File: config.mk
export PLATFORM = ihp-sg13g2
export DESIGN_NAME = serial_add_sub
export DESIGN_NICKNAME = d
export VERILOG_FILES = /design/src/rtl/serial_add_sub.sv
export SDC_FILE = /design/constraint.sdc
export NUM_CORES = 1
export LEC_CHECK = 0
export ABC_CLOCK_PERIOD_IN_PS = 1200
export BUFFER_PORTS_ARGS = -buffer_cell sg13g2_buf_4
export CORE_MARGIN = 22
export CORE_UTILIZATION = 45
export CTS_CLUSTER_SIZE = 5
export DETAILED_ROUTE_END_ITERATION = 8
export MAX_ROUTING_LAYER = Metal4
export PLACE_DENSITY = 0.67
export REMOVE_ABC_BUFFERS = 1
export SYNTH_ARGS = -nofsm -noshare
export SYNTH_HDL_FRONTEND = slang
export SYNTH_SLANG_ARGS = --single-unit
export TNS_END_PERCENT = 1
File: constraint.sdc
create_clock -name clk -period 1.2 [get_ports clk]
set_input_delay 0.06 -clock clk [delete_from_list [all_inputs] [get_ports clk]]
set_output_delay 0.06 -clock clk [all_outputs]
set_load 0.01 [all_outputs]
File: src/rtl/serial_add_sub.sv
// serial_add_sub: multi-cycle adder/subtractor, DIGIT bits per clock,
// LSB slice first, with registered carry and start/busy/done handshake.
module serial_add_sub #(
    parameter int WIDTH = 8,
    parameter int DIGIT = 1
) (
    input  logic             clk,
    input  logic             rst,
    input  logic             start,
    input  logic             mode,
    input  logic [WIDTH-1:0] a,
    input  logic [WIDTH-1:0] b,
    input  logic             cin,
    output logic             busy,
    output logic             done,
    output logic [WIDTH-1:0] sum,
    output logic             cout,
    output logic             ovf
);

    localparam int NSLICE = WIDTH / DIGIT;
    localparam int CW     = (NSLICE > 1) ? $clog2(NSLICE) : 1;

    typedef enum logic [1:0] {
        IDLE,
        RUN,
        DONE
    } state_t;

    state_t                 state;
    logic [WIDTH-1:0]       a_sh;
    logic [WIDTH-1:0]       b_sh;
    logic [WIDTH-1:0]       r_sh;
    logic                   carry;
    logic [CW-1:0]          cnt;

    logic [DIGIT:0]         sl;
    logic [WIDTH+DIGIT-1:0] r_nxt;
    logic                   c_msb;
    logic                   last;

    // Carry into the slice's top bit recovered from its sum bit and operands;
    // for DIGIT=1 this is simply the carry register.
    always_comb begin
        sl    = {1'b0, a_sh[DIGIT-1:0]} + {1'b0, b_sh[DIGIT-1:0]}
              + {{DIGIT{1'b0}}, carry};
        c_msb = sl[DIGIT-1] ^ a_sh[DIGIT-1] ^ b_sh[DIGIT-1];
        r_nxt = {sl[DIGIT-1:0], r_sh};
        last  = (cnt == CW'(NSLICE - 1));
    end

    always_ff @(posedge clk or posedge rst) begin
        if (rst) begin
            state <= IDLE;
            a_sh  <= '0;
            b_sh  <= '0;
            r_sh  <= '0;
            carry <= 1'b0;
            cnt   <= '0;
            busy  <= 1'b0;
            done  <= 1'b0;
            sum   <= '0;
            cout  <= 1'b0;
            ovf   <= 1'b0;
        end else begin
            unique case (state)
                IDLE: begin
                    done <= 1'b0;
                    if (start) begin
                        a_sh  <= a;
                        b_sh  <= b ^ {WIDTH{mode}};
                        carry <= cin ^ mode;
                        cnt   <= '0;
                        busy  <= 1'b1;
                        state <= RUN;
                    end
                end
                RUN: begin
                    a_sh  <= a_sh >> DIGIT;
                    b_sh  <= b_sh >> DIGIT;
                    r_sh  <= r_nxt[WIDTH+DIGIT-1:DIGIT];
                    carry <= sl[DIGIT];
                    cnt   <= cnt + CW'(1);
                    if (last) begin
                        sum   <= r_nxt[WIDTH+DIGIT-1:DIGIT];
                        cout  <= sl[DIGIT];
                        ovf   <= sl[DIGIT] ^ c_msb;
                        busy  <= 1'b0;
                        done  <= 1'b1;
                        state <= DONE;
                    end
                end
                DONE: begin
                    done  <= 1'b0;
                    state <= IDLE;
                end
                default: begin
                    busy  <= 1'b0;
                    done  <= 1'b0;
                    state <= IDLE;
                end
            endcase
        end
    end

endmodule

==> summary.txt, run 1 <==
Worst setup path
  – Maximum fanout along the worst path: 7
  – CP Data Required Time: between 1 and 1.5 ns
  – WS Path Type: reg2reg
  – Crit path DAT: 1.04 ns
  – CP Capture Type: register
  – Crit start category: register
  – Worst Reg2Reg Path Length in Cells: 4

Status
  – Status: finished clean

Timing
  – Max Slew Vio Count: 0
  – Setup TNS: 0 ns
  – Tcrit/Tclk final: 78.02%
  – Max-fanout violation count: 0
  – RSZ-0062 raised after global routing: false
  – Clock Skews: about 0.0036 ns
  – Final WS setup: approximately 0.26 ns
  – Slew Limit Headroom: 90.58%
  – Worst-margin pin slew: 0.2363 ns
  – Hold Vio Cnt, Final: 0
  – Max Freq: 1068 MHz
  – Final min period: 0.9363 ns
  – Setup violations, final: 0

Synthesis
  – Netlist Area Pre-Place: 3495 um^2
  – Yosys reg bits: 41
  – Post-synthesis cell type count: 26
  – Post-Syn Area per Cell: 20.08 um^2
  – Area contributors post-synth: dfrbpq_1 (57%), o21ai_1 (9.6%), mux2_1 (9.3%)
  – Main synth FF type: dfrbpq_1
  – Sequential area share after synthesis: between 50% and 60%
  – Synth top area share: 57.49%
  – Area leader, netlist: dfrbpq_1
  – Synth Warn #: 1
  – Cells after Synth: 174

Global routing
  – First-pass GRT wire length: 9.590 mm
  – Metal4 Usage GRT: 0%
  – Total congestion overflow: 0
  – Metal2 usage: 12.53%
  – Global Route Usage Sum: 6.888%
  – GRT busiest layer: Metal2
  – Initial antenna violation count: 0
  – Largest net degree at the start of global routing: 9
  – Metal3 Resource Use GR: 7.829%
  – Vias in the first global route: 1,547

Run
  – Max_cap viols: 0

Clocking
  – H-tree levels: 3
  – Post-CTS Repair Setup Buffers: 0
  – Clk slew on worst S/H paths: approximately 0.04 ns
  – Later-pin clock latency in the skew report: roughly 0.22 ns
  – CTS Buf Count: 9
  – # resized after CTS: 0
  – Bufs on Longest Clock Path: 2
  – CTS tree: built
  – Clk sink count: 41
  – CTS Hold Bufs: 0
  – Root Driver: buf_4

Pwr
  – Leakage: 240.6 nW
  – Peak VDD IR: 0.008061 V
  – Total Power: ~4.7 mW
  – Power per standard cell area: ~1100 nW/um^2

Placed design
  – Placer congestion estimate: 0.6297
  – Setup WS pre-CTS: 0.2884 ns
  – # port buffers: 32
  – Placed cells: 215
  – Post-DP HPWL: between 4 and 5 mm

Min path
  – Hold depth: 4
  – Hold Crit Class: in2reg

Die
  – Initial Utilization: 45.76%
  – Chip width: around 130 um
  – Die Area: 17,460 um^2
  – Well Taps: 0
  – Die Ht: 132.1 um
  – Ports: 33
  – # rows: 23
  – Core Area: 7637 um^2

Route
  – Routed WL per cell: 25.79 um
  – Final ANT Viol Nets: 0
  – Metal4 WL: 121 um
  – DR pass1 iterations: 4
  – Starting DRC count in detailed routing: 110
  – Total wire length: 5.958 mm
  – Via total after detailed routing: between 1k and 1.5k
  – DRC Markers: 0
  – Vias per cell: between 6 and 7
  – Wire length on Metal3: between 2 and 3 mm
  – Wl on Metal2: approximately 3.1 mm

Finish
  – Multi-input gate area: 1297 um^2
  – N_diodes: 0
  – Sequential cell area: 2009 um^2
  – FILL cells: 431
  – P&R area growth vs syn: 18.80%
  – Post-Layout Cell Count: between 200 and 250
  – Share of post-route cells with drive strength above 1: 20.35%
  – Nets@finish: 247
-- routing by layer --
metal	vias up	part of all wire [%]
Metal1	759	-
Metal2	631	53
Metal3	20	45
Metal4	0	2.0
Metal5	-	0
-- layout make-up --
| type | instances | share of cell area (%) |
|---|---|---|
| Clock buffer | 9 | 3.147 |
| Timing Repair Buffer | 53 | 14.95 |
| Clock inverter | 7 | 0.9178 |
| Multi-Input combinational cell | 113 | 31.25 |
| Inverter | 8 | 1.355 |
| Sequential cell | 41 | 48.38 |
-- cells in the final DEF (no fill, tap or decap) --
cell,n
buf_2,2
a21oi_1,4
dfrbpq_1,41
nor3_1,3
buf_4,41
nor2b_1,8
a22oi_1,14
inv_1,14
mux2_1,18
inv_8,1
nand2b_1,2
nand2_1,2
nor2b_2,1
nand3_1,1
nor2_1,2
nand2b_2,1
a221oi_1,1
or2_1,3
xnor2_1,3
xor2_1,8
a21o_1,3
nor2_2,1
o21ai_1,37
nand3b_1,1
buf_1,19
-- worst max-delay path, cell delays in order (launching register included) --
cell and delay [ns]:
dfrbpq_1 0.23, nand2b_2 0.13, or2_1 0.23, inv_8 0.06
mux2_1 0.17
-- Yosys cell counts, drive strengths merged, types with 2 or more instances --
master  number
nor2b        9
xnor2        3
a22oi       14
a21oi        4
nand2b       3
nor2         3
dfrbpq      41
nand2        2
or2          3
xor2         8
nor3         3
mux2        18
o21ai       37
inv          8
a21o         3
buf         12
-- power by group --
| part | switching (mW) | internal, mW |
|---|---|---|
| Clock | 0.311 | 0.293 |
| Sequential | 0.254 | 2.64 |
| Combinational | 0.510 | 0.688 |
-- cells by family after synthesis --
logic type	after synthesis	share of synthesized area [%]
xor gates and xnor gates	11	4.570
buffers and inverters	20	5.401
DFF	41	57.49
and+or+nand+nor	25	6.699
muxes	18	9.347
AOI/OAI and AO/OA	59	16.50
-- through the flow --
| step | utilization (%) | cell area, um^2 | hold WS [ns] |
|---|---|---|---|
| after global routing | 54.36 | 4151 | 0.05475 |
| after detailed placement | 52.15 | 3983 | 0.2875 |
| after global placement | 52.15 | 3983 | 0.2825 |
| after CTS | 54.36 | 4151 | 0.05819 |
| after floorplan | - | 3362 | 0.2078 |
| final | 54.36 | 4151 | 0.06736 |
-- final timing paths --
check / startpoint / endpoint / slack [ns]
worst max-delay path: state[1] / sum[2] / 0.26
worst min-delay path: a[7] / a_sh[7] / 0.07
worst max register to register: state[1] / sum[2] / 0.26
worst min register to register: a_sh[2] / a_sh[2] / 0.30
max in group asynchronous: rst / sum[4] / 0.68
min in group asynchronous: rst / b_sh[0] / 0.13
-- flip-flops by register name (all words and copies together) (netlist names) --
name,count
sum,8
r_sh,7
b_sh,8
cnt,3
done,1
busy,1
cout,1
carry,1
ovf,1
state,2
a_sh,8
Power figures use the tool's default switching activity.
==> run 2: changes to the inputs <==
--- a/config.mk
+++ b/config.mk
@@ -5,14 +5,14 @@
 export SDC_FILE = /design/constraint.sdc
 export NUM_CORES = 1
 export LEC_CHECK = 0
-export ABC_CLOCK_PERIOD_IN_PS = 1200
+export ABC_CLOCK_PERIOD_IN_PS = 800
 export BUFFER_PORTS_ARGS = -buffer_cell sg13g2_buf_4
 export CORE_MARGIN = 22
 export CORE_UTILIZATION = 45
 export CTS_CLUSTER_SIZE = 5
 export DETAILED_ROUTE_END_ITERATION = 8
 export MAX_ROUTING_LAYER = Metal4
-export PLACE_DENSITY = 0.67
+export PLACE_DENSITY = 0.7
 export REMOVE_ABC_BUFFERS = 1
 export SYNTH_ARGS = -nofsm -noshare
 export SYNTH_HDL_FRONTEND = slang
==> constraint.sdc (replaced) <==
create_clock -name clk -period 0.8 [get_ports clk]
set_input_delay 0.04 -clock clk [delete_from_list [all_inputs] [get_ports clk]]
set_output_delay 0.04 -clock clk [all_outputs]
set_load 0.01 [all_outputs]
==> summary.txt, run 2 (synthesis results as in run 1) <==
Worst setup path
  – Worst Reg2Reg Path Length in Cells: 6 (was 4)
  – Crit path DAT: 0.92 ns (was 1.04 ns)
  – Worst Setup SP: state[0] (was state[1])
  – Flop2flop setup slack: -0.03 ns (was 0.26 ns)
  – Maximum fanout along the worst path: 8 (was 7)
  – CP Data Required Time: 0.89 ns (was 1.31 ns)
  – Crit path to: a_sh[4] (was sum[2])
  – Crit start category: register (unchanged)
  – Worst R2R End: a_sh[4] (was sum[2])
  – Reg-to-Reg Start: state[0] (was state[1])
  – CP Capture Type: register (unchanged)
  – WS Path Type: reg2reg (unchanged)

Timing
  – Clock Skews: 0.003524 ns (was 0.003640 ns)
  – Tcrit/Tclk final: 103.7% (was 78.02%)
  – Hold Vio Cnt, Final: 0 (unchanged)
  – Setup violations, final: 10 (was 0)
  – RSZ-0062 raised after global routing: true (was false)
  – Max-fanout violation count: 0 (unchanged)
  – Slew Limit Headroom: 90.94% (was 90.58%)
  – Max Freq: 1206 MHz (was 1068 MHz)
  – Final min period: 0.8293 ns (was 0.9363 ns)
  – Max Slew Vio Count: 0 (unchanged)
  – Final WS setup: -0.02926 ns (was 0.2637 ns)
  – Setup TNS: -0.1703 ns (was 0 ns)
  – Worst-margin pin slew: 0.2271 ns (was 0.2363 ns)

Die
  – # rows: 23 (unchanged)
  – Chip width: 132.1 um (unchanged)
  – Die Ht: 132.1 um (unchanged)
  – Ports: 33 (unchanged)
  – Well Taps: 0 (unchanged)
  – Initial Utilization: 45.76% (unchanged)
  – Die Area: 17,460 um^2 (unchanged)
  – Core Area: 7637 um^2 (unchanged)

Clocking
  – Root Driver: buf_4 (unchanged)
  – Clk slew on worst S/H paths: 0.04 ns (about the same)
  – CTS tree: built (unchanged)
  – Clk sink count: 41 (unchanged)
  – CTS Buf Count: 9 (unchanged)
  – H-tree levels: 3 (unchanged)
  – Later-pin clock latency in the skew report: 0.22 ns (about the same)
  – CTS Hold Bufs: 0 (unchanged)
  – Bufs on Longest Clock Path: 2 (unchanged)

Finish
  – P&R area growth vs syn: 27.73% (was 18.80%)
  – Most common cell after layout, fill and taps aside: buf_4
  – Sequential cell area: 2014 um^2 (was 2009 um^2)
  – Most frequent cells in the layout: buf_4 (46), dfrbpq_1 (38), o21ai_1 (37) (was dfrbpq_1 (41), buf_4 (41), o21ai_1 (37))
  – Share of post-route cells with drive strength above 1: 29.60% (was 20.35%)
  – Multi-input gate area: 1314 um^2 (was 1297 um^2)
  – Top flop regs: a_sh (8), b_sh (8), sum (8) (unchanged)
  – N_diodes: 0 (unchanged)
  – FILL cells: 406 (was 431)
  – Nets@finish: 266 (was 247)
  – Finished Cell Area: 4463 um^2 (was 4151 um^2)

Pwr
  – Peak VDD IR: 0.01025 V (was 0.008061 V)
  – Leakage: 231.0 nW (was 240.6 nW)
  – Power per standard cell area: 1646 nW/um^2 (was 1132 nW/um^2)

Min path
  – Hold Crit Class: in2reg (unchanged)

Global routing
  – Vias in the first global route: 1,614 (was 1,547)
  – First-pass GRT wire length: 9.900 mm (was 9.590 mm)
  – Global Route Usage Sum: 7.105% (was 6.888%)
  – Largest net degree at the start of global routing: 9 (unchanged)
  – Total congestion overflow: 0 (unchanged)
  – Initial antenna violation count: 0 (unchanged)

Route
  – Final ANT Viol Nets: 0 (unchanged)
  – DRC Markers: 0 (unchanged)
  – Routed WL per cell: 24.54 um (was 25.79 um)
  – Vias per cell: 6.008 (was 6.104)
  – DR pass1 iterations: 4 (unchanged)
  – Starting DRC count in detailed routing: 83 (was 110)
  – Via total after detailed routing: 1,502 (was 1,410)
  – Total wire length: 6.135 mm (was 5.958 mm)

Placed design
  – Placer congestion estimate: 0.6192 (was 0.6297)
  – # port buffers: 32 (unchanged)
  – Post-DP HPWL: 4.779 mm (was 4.562 mm)
  – DP Area: 4244 um^2 (was 3983 um^2)

Status
  – Status: finished with violations (was finished clean)
  – Failing checks: setup timing

Run
  – Max_cap viols: 0 (unchanged)
[run 2: cell types whose count changed in the layout (fill, tap and decap cells not counted), moves of 3 or more]
cell / before / now
buf_8: 0 / 6
dfrbpq_2: 0 / 3
dfrbpq_1: 41 / 38
buf_4: 41 / 46
buf_2: 2 / 12
[run 2: through the flow]
step	instances	worst slack [ns]	power (mW)	utilization, %	hold WS [ns]
floorplan	162	-0.5195	5.409	-	0.1878
global placement	233	-0.01982	6.350	55.57	0.2640
detailed placement	233	-0.05582	6.449	55.57	0.2834
CTS	249	-0.03322	7.400	58.21	0.04852
global route	250	-0.09950	7.736	58.45	0.03828
finish	250	-0.02926	7.348	58.45	0.05631
[run 2: final cells by class]
type	count	area share, %
sequential	41	45.12
multi-input combinational	113	29.43
timing repair buffer	72	20.41
clock buffer	9	2.927
inverter	8	1.260
clock inverter	7	0.8537
[run 2: worst min-delay path by stage]
| stage | startpoint | end | cells after the start | slack [ns] |
|---|---|---|---|---|
| final | a[7] | a_sh[7] | 4 | 0.06 |
| after global routing | a[7] | a_sh[7] | 4 | 0.04 |
| after CTS | a[7] | a_sh[7] | 4 | 0.05 |
| after detailed placement | a[7] | a_sh[7] | 4 | 0.28 |
| after global placement | a[7] | a_sh[7] | 4 | 0.26 |
| after floorplan | start | a_sh[6] | 2 | 0.19 |
[run 2: routing by layer]
layer	up-vias	routed length (um)	track usage, %
Metal3	22	2816	7.971
Metal2	684	3264	13.06
Metal5	-	0	-
Metal4	0	55	0
Metal1	796	-	-
[run 2: critical path, cell delays in order, from the launching register on]
cell,delay (ns)
dfrbpq_2,0.20
buf_8,0.09
buf_2,0.09
buf_2,0.09
nor2b_1,0.07
a22oi_1,0.07
o21ai_1,0.10
[run 2: repair_timing]
item / in CTS / in global routing
resized for setup: 9 / 3
setup buffers: 0 / 1
pin swaps: 0 / 4
endpoints found under the setup margin: 23 / 29
[run 2: where the power goes]
group	internal, mW	total [mW]	switching (mW)
logic	1.24	2.14	0.897
registers	3.97	4.31	0.334
clock network	0.439	0.900	0.461
total	5.66	7.35	1.69
==> run 3: changes to the inputs <==
--- a/config.mk
+++ b/config.mk
@@ -8,11 +8,11 @@
 export ABC_CLOCK_PERIOD_IN_PS = 800
 export BUFFER_PORTS_ARGS = -buffer_cell sg13g2_buf_4
 export CORE_MARGIN = 22
-export CORE_UTILIZATION = 45
+export CORE_UTILIZATION = 50
 export CTS_CLUSTER_SIZE = 5
 export DETAILED_ROUTE_END_ITERATION = 8
 export MAX_ROUTING_LAYER = Metal4
-export PLACE_DENSITY = 0.7
+export PLACE_DENSITY = 0.77
 export REMOVE_ABC_BUFFERS = 1
 export SYNTH_ARGS = -nofsm -noshare
 export SYNTH_HDL_FRONTEND = slang
==> summary.txt, run 3 (synthesis results as in run 1) <==
Status
  – Status: finished with violations (unchanged)
  – Failing checks: setup timing (unchanged)

Global routing
  – Global Route Usage Sum: 7.799% (was 7.105%)
  – Total congestion overflow: 0 (unchanged)
  – First-pass GRT wire length: 9.907 mm (was 9.900 mm)
  – Vias in the first global route: 1,557 (was 1,614)
  – Largest net degree at the start of global routing: 9 (unchanged)
  – Initial antenna violation count: 0 (unchanged)

Worst setup path
  – Critical path's largest stage delay: 0.22 ns (was 0.20 ns)
  – WS Path Type: reg2reg (unchanged)
  – Crit start category: register (unchanged)
  – Crit path DAT: 0.94 ns (was 0.92 ns)
  – WP buf/inv: 1 (was 3)
  – CP Cell Sequence: nand3_1 > or2_2 > inv_8 > mux2_1 (was buf_8 > buf_2 > buf_2 > nor2b_1 > a22oi_1 > o21ai_1)
  – Worst Reg2Reg Path Length in Cells: 4 (was 6)
  – CP Capture Type: register (unchanged)
  – Cell family with most CP delay: simple AND/OR/NAND/NOR gates (was buffers and inverters)
  – Flop2flop setup slack: -0.03 ns (about the same)
  – CP Data Required Time: 0.91 ns (was 0.89 ns)
  – Worst R2R End: sum[5] (was a_sh[4])
  – Reg-to-Reg Start: cnt[0] (was state[0])
  – Maximum fanout along the worst path: 7 (was 8)
  – CP max stage cell: or2_2 (was dfrbpq_2)

Route
  – Via total after detailed routing: 1,500 (was 1,502)
  – DR pass1 iterations: 4 (unchanged)
  – Final ANT Viol Nets: 0 (unchanged)
  – DRC Markers: 0 (unchanged)
  – Starting DRC count in detailed routing: 88 (was 83)
  – Vias per cell: 5.976 (was 6.008)
  – Total wire length: 6.274 mm (was 6.135 mm)
  – Routed WL per cell: 25.00 um (was 24.54 um)

Timing
  – Max Freq: 1205 MHz (was 1206 MHz)
  – Hold Vio Cnt, Final: 0 (unchanged)
  – Setup TNS: -0.1935 ns (was -0.1703 ns)
  – Max Slew Vio Count: 0 (unchanged)
  – Setup violations, final: 11 (was 10)
  – Final min period: 0.8297 ns (was 0.8293 ns)
  – Tcrit/Tclk final: 103.7% (about the same)
  – WHS: 0.03417 ns (was 0.05631 ns)
  – Slew Limit Headroom: 90.92% (was 90.94%)
  – Max-fanout violation count: 0 (unchanged)
  – Clock Skews: 0.006764 ns (was 0.003524 ns)
  – RSZ-0062 raised after global routing: true (unchanged)
  – Worst-margin pin slew: 0.2277 ns (was 0.2271 ns)
  – Final WS setup: -0.02967 ns (was -0.02926 ns)

Finish
  – Top flop regs: a_sh (8), b_sh (8), sum (8) (unchanged)
  – P&R area growth vs syn: 27.47% (was 27.73%)
  – Nets@finish: 267 (was 266)
  – N_diodes: 0 (unchanged)
  – Util after Layout: 67.19% (was 58.45%)
  – FILL cells: 313 (was 406)
  – Most frequent cells in the layout: buf_4 (43), o21ai_1 (37), dfrbpq_1 (37) (was buf_4 (46), dfrbpq_1 (38), o21ai_1 (37))
  – Most common cell after layout, fill and taps aside: buf_4 (unchanged)
  – Post-Layout Cell Count: 251 (was 250)
  – Finished Cell Area: 4454 um^2 (was 4463 um^2)
  – Share of post-route cells with drive strength above 1: 28.29% (was 29.60%)

Placed design
  – Placed cells: 231 (was 233)
  – Post-DP HPWL: 4.898 mm (was 4.779 mm)
  – Placer congestion estimate: 0.6317 (was 0.6192)
  – # port buffers: 32 (unchanged)
  – DP Area: 4209 um^2 (was 4244 um^2)
  – Setup WS pre-CTS: -0.06088 ns (was -0.05582 ns)

Die
  – Chip width: 127.6 um (was 132.1 um)
  – Core Area: 6630 um^2 (was 7637 um^2)
  – Well Taps: 0 (unchanged)
  – # rows: 21 (was 23)
  – Die Ht: 127.6 um (was 132.1 um)
  – Ports: 33 (unchanged)
  – Initial Utilization: 52.71% (was 45.76%)
  – Die Area: 16,280 um^2 (was 17,460 um^2)

Clocking
  – Clk sink count: 41 (unchanged)
  – Bufs on Longest Clock Path: 2 (unchanged)
  – Later-pin clock latency in the skew report: 0.23 ns (was 0.22 ns)
  – CTS Hold Bufs: 0 (unchanged)
  – Root Driver: buf_4 (unchanged)
  – Clk slew on worst S/H paths: 0.05 ns (was 0.04 ns)
  – CTS tree: built (unchanged)
  – H-tree levels: 3 (unchanged)
  – CTS Buf Count: 9 (unchanged)

Run
  – Max_cap viols: 0 (unchanged)

Pwr
  – Peak VDD IR: 0.01214 V (was 0.01025 V)
  – Power per standard cell area: 1666 nW/um^2 (was 1646 nW/um^2)
  – Leakage: 171.1 nW (was 231.0 nW)
  – Total Power: 7.420 mW (was 7.348 mW)

Min path
  – Hold depth: 4 (unchanged)
  – Beginning of the worst hold path: a[7] (unchanged)
  – Hold Crit Class: in2reg (unchanged)
  – Worst Hold Path EP: a_sh[7] (unchanged)
[run 3: worst max-delay path by stage]
stage / from / end / slack (ns) / depth (start not counted)
3_3_place_gp: state[1] / a_sh[4] / -0.03 / 5
5_1_grt: cnt[0] / sum[5] / -0.09 / 4
2_1_floorplan: state[1] / sum[3] / -0.52 / 3
4_1_cts: cnt[1] / sum[5] / -0.03 / 4
6_report: cnt[0] / sum[5] / -0.03 / 4
3_5_place_dp: state[1] / b_sh[3] / -0.06 / 5
[run 3: where the power goes]
group          internal [mW]  switching [mW]  total [mW]
Clock                  0.439           0.470       0.909
Sequential              3.98           0.354        4.33
Combinational           1.27           0.908        2.18
[run 3: layout make-up]
type                            count  area [um^2]  area share [%]
Clock buffer                        9        130.6           2.933
Clock inverter                      7        38.10          0.8554
Inverter                            8        56.25           1.263
Multi-Input combinational cell    113         1303           29.25
Sequential cell                    41         2016           45.25
Timing Repair Buffer               73        910.8           20.45
[run 3: per-layer routing]
| metal | track usage [%] | wire length (um) | up-vias |
|---|---|---|---|
| Metal5 | - | 0 | - |
| Metal4 | 0 | 104 | 0 |
| Metal3 | 8.213 | 2772 | 24 |
| Metal2 | 15.05 | 3397 | 684 |
| Metal1 | - | - | 792 |
[run 3: timing repair]
item / 4_1_cts / 5_1_grt
pin swaps: 1 / 7
setup endpoints to repair: 20 / 36
setup buffers: 3 / 1
gates resized for setup: 8 / 7
[run 3: worst register-to-register path, delay by kind of cell (launching register included)]
family	cells	stage delay, ns
buffers and inverters	1	0.05
DFF	1	0.19
muxes	1	0.16
and+or+nand+nor	2	0.32
